$ cat config.mk
export PLATFORM = ihp-sg13g2
export DESIGN_NAME = stream_mux_rr
export DESIGN_NICKNAME = d
export VERILOG_FILES = /design/src/rtl/stream_mux_rr.sv
export SDC_FILE = /design/constraint.sdc
export NUM_CORES = 1
export LEC_CHECK = 0
export ABC_AREA = 1
export CELL_PAD_IN_SITES_DETAIL_PLACEMENT = 0
export CELL_PAD_IN_SITES_GLOBAL_PLACEMENT = 1
export CORE_AREA = 30 30 93 96
export CTS_CLUSTER_DIAMETER = 100
export DETAILED_ROUTE_END_ITERATION = 8
export DIE_AREA = 0 0 123 126
export DONT_BUFFER_PORTS = 1
export GPL_TIMING_DRIVEN = 0
export PLACE_DENSITY_LB_ADDON = 0.15
export SYNTH_ARGS = -nofsm -noshare
export SYNTH_HDL_FRONTEND = slang
export SYNTH_SLANG_ARGS = --single-unit
$ cat constraint.sdc
create_clock -name clk -period 1.8 [get_ports clk]
set_input_delay 0.36 -clock clk [delete_from_list [all_inputs] [get_ports clk]]
set_output_delay 0.36 -clock clk [all_outputs]
set_load 0.01 [all_outputs]
$ cat src/rtl/stream_mux_rr.sv
// N-channel stream mux, indexed or round-robin selection, one registered output stage.
// Latency: 1 cycle from input transfer to out_valid; 1 word/cycle while out_ready=1.
// Backpressure: in_ready is all 0 while a word is held and out_ready=0.
module stream_mux_rr #(
  parameter int N_CH  = 4,
  parameter int W     = 4,
  parameter int SEL_W = $clog2(N_CH)
) (
  input  logic              clk,
  input  logic              rst,
  input  logic              mode,
  input  logic [SEL_W-1:0]  sel,
  input  logic [N_CH-1:0]   in_valid,
  input  logic [N_CH*W-1:0] in_data,
  output logic [N_CH-1:0]   in_ready,
  output logic              out_valid,
  output logic [W-1:0]      out_data,
  output logic [SEL_W-1:0]  out_ch,
  input  logic              out_ready
);

  logic [SEL_W-1:0] ptr;
  logic [SEL_W-1:0] scan;
  logic [SEL_W-1:0] rr_grant;
  logic             rr_found;
  logic [SEL_W-1:0] grant;
  logic             grant_ok;
  logic             load;
  logic             xfer;
  logic [W-1:0]     grant_data;

  // The output stage takes a new word when empty or drained this cycle.
  assign load = ~out_valid | out_ready;

  // Round-robin scan starting just after the last granted channel.
  always_comb begin
    rr_found = 1'b0;
    rr_grant = '0;
    scan     = ptr;
    for (int k = 0; k < N_CH; k++) begin
      scan = (scan == SEL_W'(N_CH - 1)) ? '0 : scan + 1'b1;
      if (!rr_found && in_valid[scan]) begin
        rr_found = 1'b1;
        rr_grant = scan;
      end
    end
  end

  // Pick the candidate channel for this cycle; out-of-range sel grants nothing.
  always_comb begin
    if (mode) begin
      grant    = rr_grant;
      grant_ok = rr_found;
    end else begin
      grant    = sel;
      grant_ok = (int'(sel) < N_CH);
    end
  end

  // One-hot ready and data selection for the granted channel.
  always_comb begin
    in_ready   = '0;
    grant_data = '0;
    for (int i = 0; i < N_CH; i++) begin
      if (grant == SEL_W'(i)) begin
        in_ready[i] = load & grant_ok;
        grant_data  = in_data[i*W +: W];
      end
    end
  end

  assign xfer = |(in_valid & in_ready);

  // Output register and arbiter pointer; pointer moves only on round-robin transfers.
  always_ff @(posedge clk) begin
    if (rst) begin
      out_valid <= 1'b0;
      out_data  <= '0;
      out_ch    <= '0;
      ptr       <= SEL_W'(N_CH - 1);
    end else begin
      if (xfer) begin
        out_valid <= 1'b1;
        out_data  <= grant_data;
        out_ch    <= grant;
      end else if (out_ready) begin
        out_valid <= 1'b0;
      end
      if (xfer && mode) begin
        ptr <= grant;
      end
    end
  end

endmodule
$ cat ihp-sg13g2_excerpts/config.mk
# Excerpt of ihp-sg13g2/config.mk
# The design's config.mk overrides what is set with ?=.
export DONT_USE_CELLS += \
sg13g2_lgcp_1 \
sg13g2_sighold \
sg13g2_slgcp_1 \
sg13g2_dfrbp_2
export IO_PLACER_V ?= Metal2
export IO_PLACER_H ?= Metal3
export MIN_ROUTING_LAYER    ?= Metal2
export MAX_ROUTING_LAYER    ?= Metal5
$ cat ihp-sg13g2_excerpts/tech.lef
# Excerpt of ihp-sg13g2/lef/sg13g2_tech.lef
LAYER Metal2
  TYPE ROUTING ;
  DIRECTION VERTICAL ;
  PITCH 0.48 ;
  WIDTH 0.20 ;
END Metal2
LAYER Metal3
  TYPE ROUTING ;
  DIRECTION HORIZONTAL ;
  PITCH 0.42 ;
  WIDTH 0.20 ;
END Metal3
LAYER Metal4
  TYPE ROUTING ;
  DIRECTION VERTICAL ;
  PITCH 0.48 ;
  WIDTH 0.20 ;
END Metal4
LAYER Metal5
  TYPE ROUTING ;
  DIRECTION HORIZONTAL ;
  PITCH 0.42 ;
  WIDTH 0.20 ;
END Metal5
# Excerpt of ihp-sg13g2/lef/sg13g2_stdcell.lef
SITE CoreSite
  CLASS CORE ;
  SIZE 0.48 BY 3.78 ;
END CoreSite
$ cat ihp-sg13g2_excerpts/setRC.tcl
# Excerpt of ihp-sg13g2/setRC.tcl
# kohm/um and pF/um, for estimates until the routed wires are extracted.
set_layer_rc -layer Metal2 -resistance 2.53519E-03 -capacitance 1.69121E-04
set_layer_rc -layer Metal3 -resistance 1.54329E-03 -capacitance 1.82832E-04
set_layer_rc -layer Metal4 -resistance 6.31424E-04 -capacitance 1.66454E-04
set_layer_rc -layer Metal5 -resistance 6.84051E-04 -capacitance 8.57431E-05
set_wire_rc -signal -resistance 2.07259E-03 -capacitance 1.73072E-04
set_wire_rc -clock -resistance 2.48603E-03 -capacitance 1.44812E-04
$ cat ihp-sg13g2_excerpts/cells.lib
/* An excerpt, not the whole library; the values are those that the flow read. Cells: for some kinds
   of gate, the type with the most instances after synthesis of run 1. It also covers part of the
   worst setup path after synthesis of run 1. Some of that path's arcs have their delay table, with
   only the index points near the path's slews and loads. Everything else is left out. */
/* ihp-sg13g2/lib/sg13g2_stdcell_typ_1p20V_25C.lib */
library (sg13g2_stdcell_typ_1p20V_25C) {
  delay_model : table_lookup;
  capacitive_load_unit (1,pf);
  leakage_power_unit : "1pW";
  time_unit : "1ns";
  voltage_unit : "1V";
  nom_temperature : 25;
  nom_voltage : 1.2;
  operating_conditions (sg13g2_stdcell_typ_1p20V_25C) {
    process : 1;
    temperature : 25;
    voltage : 1.2;
  }
  lu_table_template (TIMING_DELAY_7x7ds1) {
    variable_1 : input_net_transition;
    variable_2 : total_output_net_capacitance;
  }
  cell (sg13g2_a21oi_1) {
    area : 9.072;
    cell_leakage_power : 114.477;
    pin (Y) {
      direction : "output";
      function : "!((A1*A2)+B1)";
    }
    pin (A1) {
      direction : "input";
      capacitance : 0.00301392;
    }
    pin (A2) {
      direction : "input";
      capacitance : 0.00304949;
    }
    pin (B1) {
      direction : "input";
      capacitance : 0.00287829;
    }
  }
  cell (sg13g2_buf_8) {
    area : 23.5872;
    pin (X) {
      direction : "output";
      function : "A";
      timing () {
        related_pin : "A";
        timing_sense : positive_unate;
        timing_type : combinational;
        cell_rise (TIMING_DELAY_7x7ds1) {
          index_1 ("0.0186, 0.0966, 0.174");
          index_2 ("0.001, 0.1872, 0.312");
          values ( \
            "0.0558704, 0.128711, 0.172578", \
            "0.0936785, 0.167695, 0.211413", \
            "0.118276, 0.194256, 0.23788" \
          );
        }
      }
    }
    pin (A) {
      direction : "input";
      capacitance : 0.00856578;
    }
  }
  cell (sg13g2_dfrbpq_1) {
    area : 48.9888;
    cell_leakage_power : 510.516;
    pin (Q) {
      direction : "output";
      function : "IQ";
    }
    pin (CLK) {
      direction : "input";
      capacitance : 0.00276968;
    }
    pin (D) {
      direction : "input";
      capacitance : 0.00141962;
    }
    pin (RESET_B) {
      direction : "input";
      capacitance : 0.00508666;
    }
    ff (IQ,IQN) {
      clear : "RESET_B'";
      clocked_on : "CLK";
      next_state : "D";
    }
  }
  cell (sg13g2_inv_1) {
    area : 5.4432;
    cell_leakage_power : 63.0032;
    pin (Y) {
      direction : "output";
      function : "!(A)";
      timing () {
        related_pin : "A";
        timing_sense : negative_unate;
        timing_type : combinational;
        cell_rise (TIMING_DELAY_7x7ds1) {
          index_1 ("0.0186, 0.0966");
          index_2 ("0.001, 0.0234");
          values ( \
            "0.0205647, 0.0848969", \
            "0.0398334, 0.127379" \
          );
        }
      }
    }
    pin (A) {
      direction : "input";
      capacitance : 0.00286745;
    }
  }
  cell (sg13g2_nand2_1) {
    area : 7.2576;
    cell_leakage_power : 81.2456;
    pin (Y) {
      direction : "output";
      function : "!(A*B)";
    }
    pin (A) {
      direction : "input";
      capacitance : 0.00288593;
    }
    pin (B) {
      direction : "input";
      capacitance : 0.00297812;
    }
  }
  cell (sg13g2_nand2_2) {
    area : 10.8864;
    pin (Y) {
      direction : "output";
      function : "!(A*B)";
      timing () {
        related_pin : "B";
        timing_sense : negative_unate;
        timing_type : combinational;
        cell_rise (TIMING_DELAY_7x7ds1) {
          index_1 ("0.0186, 0.0966");
          index_2 ("0.001, 0.0468");
          values ( \
            "0.0246127, 0.0903247", \
            "0.0487727, 0.133504" \
          );
        }
      }
    }
    pin (A) {
      direction : "input";
      capacitance : 0.00559162;
    }
    pin (B) {
      direction : "input";
      capacitance : 0.00571313;
    }
  }
  cell (sg13g2_nor2_1) {
    area : 7.2576;
    cell_leakage_power : 82.9235;
    pin (Y) {
      direction : "output";
      function : "!(A+B)";
      timing () {
        related_pin : "B";
        timing_sense : negative_unate;
        timing_type : combinational;
        cell_fall (TIMING_DELAY_7x7ds1) {
          index_1 ("0.0186, 0.0966, 0.174");
          index_2 ("0.001, 0.0234, 0.039");
          values ( \
            "0.0219387, 0.0737406, 0.108211", \
            "0.0431965, 0.119781, 0.157191", \
            "0.0545436, 0.154157, 0.198188" \
          );
        }
      }
    }
    pin (A) {
      direction : "input";
      capacitance : 0.00304068;
    }
    pin (B) {
      direction : "input";
      capacitance : 0.00291906;
    }
  }
}
Word level (Yosys, flattened, before mapping)
Cells that the tools add are included.
{"block": "totals", "word_cells": 65, "input_bits": 26, "reg_bits": 9}
{"block": "op_classes", "muxes": 32, "eq_ne": 7, "n_addsub": 4, "order_cmp": 4, "n_reduce_logical": 10, "bitwise_logic": 4}
{"op": "$mux 2", "n": 9}
{"op": "$mux 4", "n": 4}
{"op": "$mux 1", "n": 15}
{"op": "$eq 2x2->1 const B", "n": 6}
{"op": "$lt 2x3->1 const B", "n": 4}
{"op": "$add 2x1->2 const B", "n": 4}
{"op": "$bmux 1 s2", "n": 4}
{"op": "$and 4x4->4", "n": 1}
{"op": "$logic_and 1x1->1", "n": 4}
{"op": "$reduce_or 4->1", "n": 1}
{"op": "$logic_not 1->1", "n": 3}
{"op": "$eq 2x1->1 const B", "n": 1}
{"op": "$logic_not 2->1", "n": 1}
{"op": "$reduce_bool 2->1", "n": 1}
{"op": "$and 1x1->1", "n": 1}
{"op": "$not 1->1", "n": 1}
{"op": "$or 1x1->1", "n": 1}

Depth between registers and ports, before layout
Gate-level depths: netlist of run 1.
{"block": "logic_depth", "depth_word": 20, "ltp_mapped": 19, "ltp_nobuf": 17}

Worst setup path after synthesis of run 1
Ideal clock, no wire load.
{"block": "synth_timing", "kind": "input to register", "start": "input port in_valid[1]", "end": "register out_data[0]", "setup_time_ns": 0.119, "arrival_time_ns": 1.360, "slack_ns": 0.321, "path_stages": 15, "path_buffers": 1, "path_cell_list": "inv_1 -> nor2_1 -> nor2_2 -> nand2_1 -> nor2_2 -> nand2b_2 -> nor2b_1 -> nor2b_2 -> nand3_1 -> nor2b_2 -> nor2_1 -> nand2_2 -> buf_8 -> nand3_1 -> nor2b_1"}
{"block": "synth_between", "elab_chain_len": 18, "elab_cells_between_ends": 39}
{"element": "start, declared", "line": "13", "rtl": "input logic [N_CH-1:0] in_valid,"}
{"element": "$bmux 1 s2", "line": "42", "rtl": "if (!rr_found && in_valid[scan]) begin"}
{"element": "$mux 1 (not written as such)", "line": "42"}
{"element": "$mux 1", "line": "42"}
{"element": "$logic_not 1->1", "line": "42"}
{"element": "$logic_and 1x1->1", "line": "42"}
{"element": "$mux 1", "line": "42"}
{"element": "$logic_not 1->1", "line": "42"}
{"element": "$logic_and 1x1->1", "line": "42"}
{"element": "$mux 1", "line": "42"}
{"element": "$logic_not 1->1", "line": "42"}
{"element": "$logic_and 1x1->1", "line": "42"}
{"element": "$mux 2", "line": "42"}
{"element": "$mux 2", "line": "51", "rtl": "if (mode) begin"}
{"element": "$logic_not 2->1", "line": "65", "rtl": "if (grant == SEL_W'(i)) begin"}
{"element": "$mux 4 (4 in series)", "line": "65"}
{"element": "end signal, assigned", "line": "84", "rtl": "out_data <= grant_data;"}
{"element": "end, declared", "line": "17", "rtl": "output logic [W-1:0] out_data,"}
Parallel ways exist; a longest one is shown, timed or not. The select of a mux whose other input is x is not followed.
A chain may end at the register's enable or synchronous reset.

Final worst setup path of run 1
{"block": "layout_timing", "start": "register ptr[0]", "end": "output port in_ready[3]"}
{"block": "layout_between", "elab_chain_len": 17, "elab_cells_between_ends": 39}
{"element": "start, declared", "line": "22", "rtl": "logic [SEL_W-1:0] ptr;"}
{"element": "start signal, assigned", "line": "80", "rtl": "ptr <= SEL_W'(N_CH - 1);"}
{"element": "start signal, assigned", "line": "90", "rtl": "ptr <= grant;"}
{"element": "$add 2x1->2 or $eq 2x2->1 (tied branches)", "line": "41", "rtl": "scan = (scan == SEL_W'(N_CH - 1)) ? '0 : scan + 1'b1;"}
{"element": "$mux 2 *", "line": "41"}
{"element": "parallel branches: the longest is 14 deep, another holds $add 2x1->2"}
{"element": "$mux 1 *", "line": "65"}
{"element": "end, declared", "line": "15", "rtl": "output logic [N_CH-1:0] in_ready,"}
Every way passes the cells marked *. The select of a mux whose other input is x is not followed.

Cells and area after synthesis of run 1, for the excerpt's cell types
{"cell_type": "nand2_1", "n": 44, "area_um2": 319.3}
{"cell_type": "nor2_1", "n": 26, "area_um2": 188.7}
{"cell_type": "inv_1", "n": 15, "area_um2": 81.6}
{"cell_type": "nand2_2", "n": 12, "area_um2": 130.6}
{"cell_type": "dfrbpq_1", "n": 9, "area_um2": 440.9}
{"cell_type": "a21oi_1", "n": 5, "area_um2": 45.4}
{"cell_type": "buf_8", "n": 2, "area_um2": 47.2}
{"cell_type": "types not in the excerpt (16)", "n": 41, "area_um2": 422.6}
{"cell_type": "total", "n": 154, "area_um2": 1676.4}

Slew, load and delay along the worst setup path after synthesis of run 1
Ideal clock, no wire load.
{"block": "synth_launch", "kind": "input to register", "input_arrival_ns": 0.3600}
{"cell_type": "inv_1", "pins": "A to Y", "edge_in_out": "fall to rise", "in_slew_ns": 0.0000, "fanout": 2, "load_pF": 0.0060, "arc_delay_ns": 0.0290, "out_arrival_ns": 0.3890}
{"cell_type": "nor2_1", "pins": "B to Y", "edge_in_out": "rise to fall", "in_slew_ns": 0.0286, "fanout": 1, "load_pF": 0.0058, "arc_delay_ns": 0.0366, "out_arrival_ns": 0.4256}
{"cell_type": "nor2_2", "pins": "A to Y", "edge_in_out": "fall to rise", "in_slew_ns": 0.0323, "fanout": 2, "load_pF": 0.0059, "arc_delay_ns": 0.0585, "out_arrival_ns": 0.4840}
{"cell_type": "nand2_1", "pins": "A to Y", "edge_in_out": "rise to fall", "in_slew_ns": 0.0434, "fanout": 2, "load_pF": 0.0087, "arc_delay_ns": 0.0717, "out_arrival_ns": 0.5557}
{"cell_type": "nor2_2", "pins": "A to Y", "edge_in_out": "fall to rise", "in_slew_ns": 0.0644, "fanout": 3, "load_pF": 0.0116, "arc_delay_ns": 0.0866, "out_arrival_ns": 0.6423}
{"cell_type": "nand2b_2", "pins": "B to Y", "edge_in_out": "rise to fall", "in_slew_ns": 0.0711, "fanout": 2, "load_pF": 0.0051, "arc_delay_ns": 0.0519, "out_arrival_ns": 0.6942}
{"cell_type": "nor2b_1", "pins": "B_N to Y", "edge_in_out": "fall to fall", "in_slew_ns": 0.0378, "fanout": 1, "load_pF": 0.0055, "arc_delay_ns": 0.0781, "out_arrival_ns": 0.7724}
{"cell_type": "nor2b_2", "pins": "A to Y", "edge_in_out": "fall to rise", "in_slew_ns": 0.0317, "fanout": 6, "load_pF": 0.0213, "arc_delay_ns": 0.0956, "out_arrival_ns": 0.8680}
{"cell_type": "nand3_1", "pins": "B to Y", "edge_in_out": "rise to fall", "in_slew_ns": 0.1057, "fanout": 2, "load_pF": 0.0083, "arc_delay_ns": 0.1289, "out_arrival_ns": 0.9969}
{"cell_type": "nor2b_2", "pins": "A to Y", "edge_in_out": "fall to rise", "in_slew_ns": 0.0997, "fanout": 1, "load_pF": 0.0030, "arc_delay_ns": 0.0584, "out_arrival_ns": 1.0553}
{"cell_type": "nor2_1", "pins": "A to Y", "edge_in_out": "rise to fall", "in_slew_ns": 0.0464, "fanout": 1, "load_pF": 0.0055, "arc_delay_ns": 0.0462, "out_arrival_ns": 1.1015}
{"cell_type": "nand2_2", "pins": "B to Y", "edge_in_out": "fall to rise", "in_slew_ns": 0.0330, "fanout": 3, "load_pF": 0.0146, "arc_delay_ns": 0.0496, "out_arrival_ns": 1.1511}
{"cell_type": "buf_8", "pins": "A to X", "edge_in_out": "rise to rise", "in_slew_ns": 0.0451, "fanout": 10, "load_pF": 0.0315, "arc_delay_ns": 0.0807, "out_arrival_ns": 1.2318}
{"cell_type": "nand3_1", "pins": "A to Y", "edge_in_out": "rise to fall", "in_slew_ns": 0.0302, "fanout": 1, "load_pF": 0.0022, "arc_delay_ns": 0.0553, "out_arrival_ns": 1.2871}
{"cell_type": "nor2b_1", "pins": "B_N to Y", "edge_in_out": "fall to fall", "in_slew_ns": 0.0488, "fanout": 1, "load_pF": 0.0014, "arc_delay_ns": 0.0729, "out_arrival_ns": 1.3600}
{"block": "synth_path_end", "arrival_time_ns": 1.3600, "t_required_ns": 1.6814, "slack_ns": 0.3214}

==> results.json, run 1 <==
{
  "detail_route.iter0.violations": 47,
  "areaGrowthSynthToFinish_pct": 21.86,
  "start_kind": "flip-flop",
  "drc_errors": 0,
  "finalHoldViolCount": 0,
  "antenna_found_initial": 0,
  "antenna_cells": 0,
  "fp-row-count": 17,
  "maxSlewHeadroom_pct": 94.08,
  "fin_crit_sh_pct": 94.14,
  "wl_per_cell_um": 23.24,
  "routed_wl_um": 4322,
  "yosys.cell_types.count": 23,
  "htree_levels": 1,
  "grt_use_total_pct": 3.685,
  "cp_max_fo": 8,
  "cap_viol_max_count": 0,
  "hpwl_um": 3609,
  "drv_fanout": 0,
  "boundaryPins": 37,
  "fin_nets": 213,
  "hp-class": "input pin to flip-flop",
  "cp-end-kind": "output port",
  "comb_power_share_pct": 55.4,
  "antenna_left": 0,
  "worstSkewPairLatency_ns": 0.15,
  "critical_path_class": "flip-flop to output port",
  "portBuffers": 0,
  "grt_overflow_total": 0,
  "core-area_um2": 4010,
  "fillers": 269,
  "nWellTaps": 0,
  "min_period_ns": 1.694,
  "fin_util_pct": 50.95,
  "p_sw_share_pct": 37.81,
  "syn-cell-area_um2": 1677,
  "worstMarginPinSlew_ns": 0.1484,
  "via_per_inst": 5.274,
  "syn_avg_cell_area_um2": 10.89,
  "synth_warnings": 1,
  "power_leakage_nw": 127.7,
  "fin_ws_ns": 0.1056,
  "initial_core_util_pct": 41.81,
  "cts.sinks": 9,
  "skew_ns": 0.001570,
  "fp.dieArea_um2": 15500,
  "first_pass_iters": 4,
  "irDropWorstVdd_mv": 2.961,
  "die_w_um": 123,
  "cts_buffer_depth": 2,
  "cp.arrival_ns": 1.33,
  "grt_pass1_wl_um": 6372,
  "ctsHoldBuffers": 0,
  "p_seq_share_pct": 37.5,
  "dpl-instance-area_um2": 1749,
  "clock_power_share_pct": 7.0,
  "ys_seq_area_share_pct": 26.30,
  "outcome": "finished clean",
  "fin_area_um2": 2043,
  "vias": 981,
  "postSynthCellCount": 154,
  "place_congestion": 0.4919,
  "grt_pass1_vias": 931,
  "required_ns": 1.44,
  "cts_made_buffers": 3,
  "p_switching_mw": 0.4018,
  "pre_cts_slack_ns": -0.1933,
  "synth_seq_cells": 9,
  "fp.dieH_um": 126,
  "power_density_nw_per_um2": 520.1,
  "power_mw": 1.063,
  "slew_violations": 0,
  "grt_max_degree": 9,
  "setup-violations-final": 0,
  "cts_root_buffer": "buf_2",
  "finalSetupTns_ns": 0,
  "fmax_mhz": 590.2,
  "intPower_mw": 0.6606,
  "clk_pin_slew_ns": 0.05,
  "drive_above_1_share_pct": 22.58,
  "cts_tree": "done",
  "rsz0062_at_grt": "yes"
}
## cell type report
| cell class | instances | area [um2] | share of cell area [%] |
|---|---|---|---|
| Buffer | 2 | 47.17 | 2.309 |
| Timing Repair Buffer | 20 | 221.4 | 10.83 |
| Clock inverter | 1 | 5.443 | 0.2664 |
| Multi-Input combinational cell | 126 | 1143 | 55.95 |
| Tie cell | 9 | 65.32 | 3.197 |
| Clock buffer | 3 | 27.22 | 1.332 |
| Sequential cell | 9 | 442.7 | 21.67 |
| Inverter | 16 | 90.72 | 4.441 |
## flip-flops by register name, summed over array words and instances, names as in the netlist
register / count
out_valid: 1
ptr: 2
out_ch: 2
out_data: 4
## path summary, 6_finish.rpt
check                  from          end  slack (ns)  cells past startpoint
setup reg to reg     ptr[0]  out_data[0]        0.11                     19
setup / recovery     ptr[0]  in_ready[3]        0.11                     13
hold / removal          rst    out_valid        0.25                      1
hold reg to reg   out_valid    out_valid        0.37                      2
## cells in the final DEF (no fill, tap or decap), types with 3 or more instances in the layout
cell type	count
nor3_2	4
dfrbpq_1	8
a21oi_1	5
tiehi	9
nor2b_2	5
a22oi_1	3
inv_1	15
nand2_2	14
buf_1	18
nand2_1	42
nor2_2	8
o21ai_1	3
buf_2	3
nand3_1	9
nor2b_1	4
nor2_1	20
## critical path, cell delays in order (launching register included)
cell and delay, ns:
dfrbpq_2 0.20, buf_8 0.08, buf_16 0.07, nand2_2 0.03, nand2_2 0.06, nand2_2 0.06, nand2_2 0.09, nor2_2 0.10
nand2b_2 0.06, nor2b_2 0.09, nor2b_2 0.09, nand3_1 0.11, buf_1 0.09, inv_2 0.04
## routing by layer
metal,global-route usage (%),vias to the layer above,routed length (um)
Metal5,0,-,0
Metal4,0,0,70
Metal3,4.277,17,1401
Metal2,11.41,424,2850
Metal1,-,540,-
## per-stage QoR
stage          cells  hold WS [ns]
2_1_floorplan    162        0.3100
5_1_grt          186        0.2358
4_1_cts          173        0.2494
3_3_place_gp     162        0.3440
6_report         186        0.2529
3_5_place_dp     164        0.3594
## kinds of logic after synthesis
logic type / synth area share, %
AO/OA/AOI/OAI: 6.271
buffers and inverters: 8.117
other: 0.4329
flip-flops: 26.30
XOR/XNOR: 1.732
AND/OR/NAND/NOR: 57.15
## power by group through the flow
| stage | Clock (mW) | Sequential (mW) | Combinational, mW |
|---|---|---|---|
| floorplan | 0 | 0.389 | 0.363 |
| detailed placement | 0 | 0.407 | 0.454 |
| global route | 0.0845 | 0.408 | 0.651 |
| global placement | 0 | 0.405 | 0.438 |
| CTS | 0.0776 | 0.404 | 0.481 |
| finish | 0.0748 | 0.399 | 0.589 |
## what timing repair did
item,CTS,global route
pin swaps,1,5
setup buffers,5,13
endpoints found under the setup margin,11,11
gates resized for setup,5,17
## cell usage after synthesis
master,count,area (um2)
nor2b_1,6,54.43
a22oi_1,3,32.55
dfrbpq_1,9,440.9
nand4_1,2,21.77
nor2_2,2,21.77
nor3_1,2,18.14
nand2b_1,2,18.14
o21ai_1,3,27.22
nand2_1,44,319.3
tiehi,1,7.258
inv_1,15,81.65
nand3_1,9,81.65
buf_8,2,47.17
xnor2_1,1,14.52
inv_2,1,7.258
nand2_2,12,130.6
and2_1,2,18.14
nor2b_2,3,38.10
a21oi_1,5,45.36
xor2_1,1,14.52
nand2b_2,1,14.52
nor2_1,26,188.7
nor3_2,2,32.66
No activity file was read; power rests on OpenSTA's default activity.
==> inputs of run 2 (changes only) <==
--- a/config.mk
+++ b/config.mk
@@ -14,7 +14,7 @@
 export DIE_AREA = 0 0 123 126
 export DONT_BUFFER_PORTS = 1
 export GPL_TIMING_DRIVEN = 0
-export PLACE_DENSITY_LB_ADDON = 0.15
+export PLACE_DENSITY = 0.74
 export SYNTH_ARGS = -nofsm -noshare
 export SYNTH_HDL_FRONTEND = slang
 export SYNTH_SLANG_ARGS = --single-unit
==> results.json, run 2 (synthesis gave the netlist of run 1 again) <==
{
  "outcome": "finished clean",
  "dr_wl_metal3_um": 1404,
  "cts.sinks": 9,
  "comb_power_share_pct": 53.4,
  "grt_pass1_wl_um": 6170,
  "min_period_ns": 1.729,
  "final_common_cell": "nand2_1",
  "final_cell_mix": "41 x nand2_1, 19 x nor2_1, 15 x inv_1, 15 x nand2_2, 15 x buf_1",
  "cts_tree": "done",
  "antenna_left": 0,
  "cp-end-kind": "output port",
  "rsz0062_at_grt": "yes",
  "power_leakage_nw": 132.3,
  "fp.dieArea_um2": 15500,
  "place_congestion": 0.5000,
  "drive_above_1_share_pct": 23.50,
  "grt_max_degree": 9,
  "intPower_mw": 0.6273,
  "wl_per_cell_um": 22.90,
  "critical_path_class": "flip-flop to output port",
  "p_switching_mw": 0.3968,
  "antenna_cells": 0,
  "cts_made_buffers": 3,
  "finalHoldViolCount": 0,
  "clock_power_share_pct": 7.7,
  "cts_root_buffer": "buf_2",
  "via_per_inst": 5.257,
  "cp_max_fo": 8,
  "drc_errors": 0,
  "initial_core_util_pct": 41.81,
  "boundaryPins": 37,
  "vias": 962,
  "highest_layer": "Metal4",
  "cts_buffer_depth": 2,
  "drv_fanout": 0,
  "fp.dieH_um": 126,
  "die_w_um": 123,
  "clk_pin_slew_ns": 0.05,
  "grt_overflow_total": 0,
  "wl_metal2_um": 2740,
  "pre_cts_slack_ns": -0.1795,
  "areaGrowthSynthToFinish_pct": 18.72,
  "cap_viol_max_count": 0,
  "largest_register_ffs": 4,
  "skew_ns": 0.003914,
  "fin_crit_sh_pct": 96.07,
  "finalSetupTns_ns": 0,
  "fin_ws_ns": 0.07072,
  "nWellTaps": 0,
  "routed_wl_um": 4191,
  "p_seq_share_pct": 38.9,
  "top_register": "out_data",
  "fp-row-count": 17,
  "grt_pass1_vias": 924,
  "portBuffers": 0,
  "fmax_mhz": 578.3,
  "required_ns": 1.44,
  "start_kind": "flip-flop",
  "fin_nets": 210,
  "reg_top3": "out_data (4), out_ch (2), ptr (2)",
  "detail_route.iter0.violations": 37,
  "cp.arrival_ns": 1.37,
  "slew_violations": 0,
  "worstMarginPinSlew_ns": 0.1577,
  "whs_ns": 0.2495,
  "p_sw_share_pct": 38.74,
  "route.metal4.wl_um": 47,
  "hp-class": "input pin to flip-flop",
  "hpwl_um": 3520,
  "grt_use_total_pct": 3.595,
  "fin_util_pct": 49.64,
  "setup-violations-final": 0,
  "worstSkewPairLatency_ns": 0.16,
  "antenna_found_initial": 0,
  "power_density_nw_per_um2": 514.6,
  "first_pass_iters": 4,
  "htree_levels": 1,
  "core-area_um2": 4010,
  "maxSlewHeadroom_pct": 93.71,
  "irDropWorstVdd_mv": 5.207
}
## run 2: changes by cell type in the layout (fill, tap and decap cells not counted)
cell	change
buf_1	-3
buf_16	-1
buf_4	+1
nand2_1	-1
nand2_2	+1
nor2_1	-1
nor2_2	+1
nor3_1	+1
nor3_2	-1
## run 2: critical path: stages, from the launching register on
cell,delay [ns]
dfrbpq_2,0.20
buf_8,0.08
buf_16,0.07
xor2_1,0.12
buf_1,0.10
buf_1,0.08
nor2_2,0.05
nand2_2,0.06
nand2_1,0.05
nor2b_2,0.03
nor2b_2,0.09
nand3_1,0.13
buf_1,0.10
inv_2,0.04
## run 2: final timing paths
path          startpoint     endpoint  slack, ns  cells past startpoint
max               ptr[0]  in_ready[3]       0.07                     13
min                  rst    out_valid       0.25                      1
max reg2reg       ptr[0]  out_data[0]       0.12                     18
min reg2reg  out_data[2]  out_data[2]       0.36                      2
## run 2: layer usage
metal / GRT usage, % / vias up
Metal3: 4.255 / 10
Metal1: - / 534
Metal4: 0.05976 / 0
Metal2: 10.97 / 418
Metal5: 0 / -
## run 2: cell type report
cell class	instances	area, um2
repair buffers	17	168.7
clock buffers	3	27.22
clock inverters	1	5.443
multi-input cells	126	1143
flip-flops and latches	9	442.7
fillers	271	2019
tie cells	9	65.32
inverters	16	90.72
plain buffers	2	47.17
## run 2: repair_timing
item	CTS	global route
endpoints found under the hold margin	0	0
cloned	0	0
hold buffers	0	0
endpoints found under the setup margin	11	11
resized for setup	4	17
pin swaps	1	5
setup buffers	5	10
## run 2: power by group through the flow
stage | clock network [mW] | registers [mW] | logic, mW
floorplan | 0 | 0.389 | 0.363
global placement | 0 | 0.405 | 0.439
detailed placement | 0 | 0.406 | 0.449
CTS | 0.0813 | 0.402 | 0.472
global route | 0.0880 | 0.408 | 0.608
finish | 0.0787 | 0.398 | 0.547
## run 2: stage by stage
stage          total power, mW  instance area, um2  std cells
2_1_floorplan           0.7519                1735        162
3_3_place_gp            0.8440                1735        162
3_5_place_dp            0.8549                1749        164
4_1_cts                 0.9558                1829        173
5_1_grt                  1.104                1990        183
6_report                 1.024                1990        183
==> inputs of run 3 (changes only) <==
--- a/config.mk
+++ b/config.mk
@@ -15,6 +15,7 @@
 export DONT_BUFFER_PORTS = 1
 export GPL_TIMING_DRIVEN = 0
 export PLACE_DENSITY = 0.74
+export REMOVE_ABC_BUFFERS = 1
 export SYNTH_ARGS = -nofsm -noshare
 export SYNTH_HDL_FRONTEND = slang
 export SYNTH_SLANG_ARGS = --single-unit
==> results.json, run 3 (synthesis gave the netlist of run 1 again) <==
{
  "skew_ns": 0.001276,
  "dr_wl_metal3_um": 1332,
  "final_cell_mix": "37 x nand2_1, 23 x nor2_1, 19 x nand2_2, 14 x inv_1",
  "fin_ws_ns": 0.1057,
  "vias": 945,
  "cts_tree": "done",
  "route.metal4.wl_um": 102,
  "grt_pass1_vias": 931,
  "first_pass_iters": 4,
  "cp_max_fo": 8,
  "cts.sinks": 9,
  "grt_max_degree": 9,
  "critical_path_class": "flip-flop to output port",
  "reg_top3": "out_data (4), out_ch (2), ptr (2)",
  "nWellTaps": 0,
  "power_leakage_nw": 136.7,
  "die_w_um": 123,
  "areaGrowthSynthToFinish_pct": 12.01,
  "grt_use_total_pct": 3.634,
  "cts_root_buffer": "buf_2",
  "hpwl_um": 3588,
  "drive_above_1_share_pct": 22.29,
  "antenna_found_initial": 0,
  "cp.arrival_ns": 1.33,
  "ctsHoldBuffers": 0,
  "core-area_um2": 4010,
  "wl_per_cell_um": 23.76,
  "cts_buffer_depth": 2,
  "finalSetupTns_ns": 0,
  "outcome": "finished clean",
  "boundaryPins": 37,
  "power_mw": 0.9643,
  "antenna_left": 0,
  "clk_pin_slew_ns": 0.05,
  "setup-violations-final": 0,
  "finalHoldViolCount": 0,
  "cap_viol_max_count": 0,
  "fp-row-count": 17,
  "drc_errors": 0,
  "fp.dieH_um": 126,
  "worstSkewPairLatency_ns": 0.15,
  "fmax_mhz": 590.2,
  "routed_wl_um": 4158,
  "via_per_inst": 5.400,
  "antenna_cells": 0,
  "cp-end-kind": "output port",
  "pre_cts_slack_ns": -0.3297,
  "cts_made_buffers": 3,
  "drv_fanout": 0,
  "wl_metal2_um": 2722,
  "hp-class": "input pin to flip-flop",
  "slew_violations": 0,
  "top_register": "out_data",
  "start_kind": "flip-flop",
  "min_period_ns": 1.694,
  "initial_core_util_pct": 41.81,
  "htree_levels": 1,
  "fin_crit_sh_pct": 94.13,
  "largest_register_ffs": 4,
  "required_ns": 1.44,
  "place_congestion": 0.5039,
  "worstMarginPinSlew_ns": 0.1834,
  "fp.dieArea_um2": 15500,
  "portBuffers": 0,
  "fin_nets": 202,
  "irDropWorstVdd_mv": 14.24,
  "detail_route.iter0.violations": 77,
  "fin_util_pct": 46.83,
  "power_density_nw_per_um2": 513.5,
  "final_common_cell": "nand2_1",
  "grt_overflow_total": 0,
  "grt_pass1_wl_um": 6271,
  "maxSlewHeadroom_pct": 92.68
}
run 3: changes by cell type in the layout (fill, tap and decap cells not counted), moves of 2 or more:
cell / delta
nor2_2: -4
nand2_1: -4
nor2_1: +4
nand2_2: +4
nor2b_2: -2
nor2b_1: +2
buf_1: -6
run 3: layer usage:
layer	share of wire (%)	vias to the layer above	global-route usage [%]
Metal4	2.5	0	0.1494
Metal5	0	-	0
Metal3	32	24	4.300
Metal1	-	520	-
Metal2	65	401	10.99
run 3: worst paths after layout:
| kind | startpoint | end | slack [ns] | cells past startpoint |
|---|---|---|---|---|
| worst max-delay path | ptr[0] | in_ready[0] | 0.11 | 12 |
| worst min-delay path | rst | out_valid | 0.25 | 1 |
| worst max register to register | ptr[0] | out_ch[1] | 0.15 | 16 |
| worst min register to register | out_data[2] | out_data[2] | 0.36 | 2 |
run 3: area by class of cell:
type | instances | area [um2]
multi-input combinational | 126 | 1129
tie | 9 | 65.32
inverter | 16 | 96.16
timing repair buffer | 11 | 112.5
clock inverter | 1 | 5.443
clock buffer | 3 | 27.22
fill | 275 | 2132
sequential | 9 | 442.7
run 3: report_power, final:
group          internal, mW  switching, mW
registers             0.354         0.0458
logic                 0.197          0.292
clock network        0.0347         0.0408
total                 0.585          0.379
run 3: timing repair:
item	in CTS	in global routing
setup buffers	2	6
resized for setup	5	15
hold endpoints to repair	0	0
pin swaps	1	3
setup endpoints to repair	13	13
run 3: critical path, stage by stage, from the launching register on:
cell and delay (ns):
dfrbpq_2 0.22, buf_8 0.10, xor2_1 0.13, nor2_1 0.14, nor2_1 0.07, nand2_1 0.04
nand2_1 0.05, nor2_1 0.06, nor2_1 0.06, nor2b_2 0.08, nand3_1 0.10, buf_1 0.09
inv_1 0.07
run 3: through the flow:
step                instance area (um2)  std cells  hold WS [ns]
floorplan                          1687        160        0.3104
finish                             1878        175        0.2532
global placement                   1687        160        0.3441
global route                       1878        175        0.2505
CTS                                1776        169        0.2522
detailed placement                 1716        164        0.3617
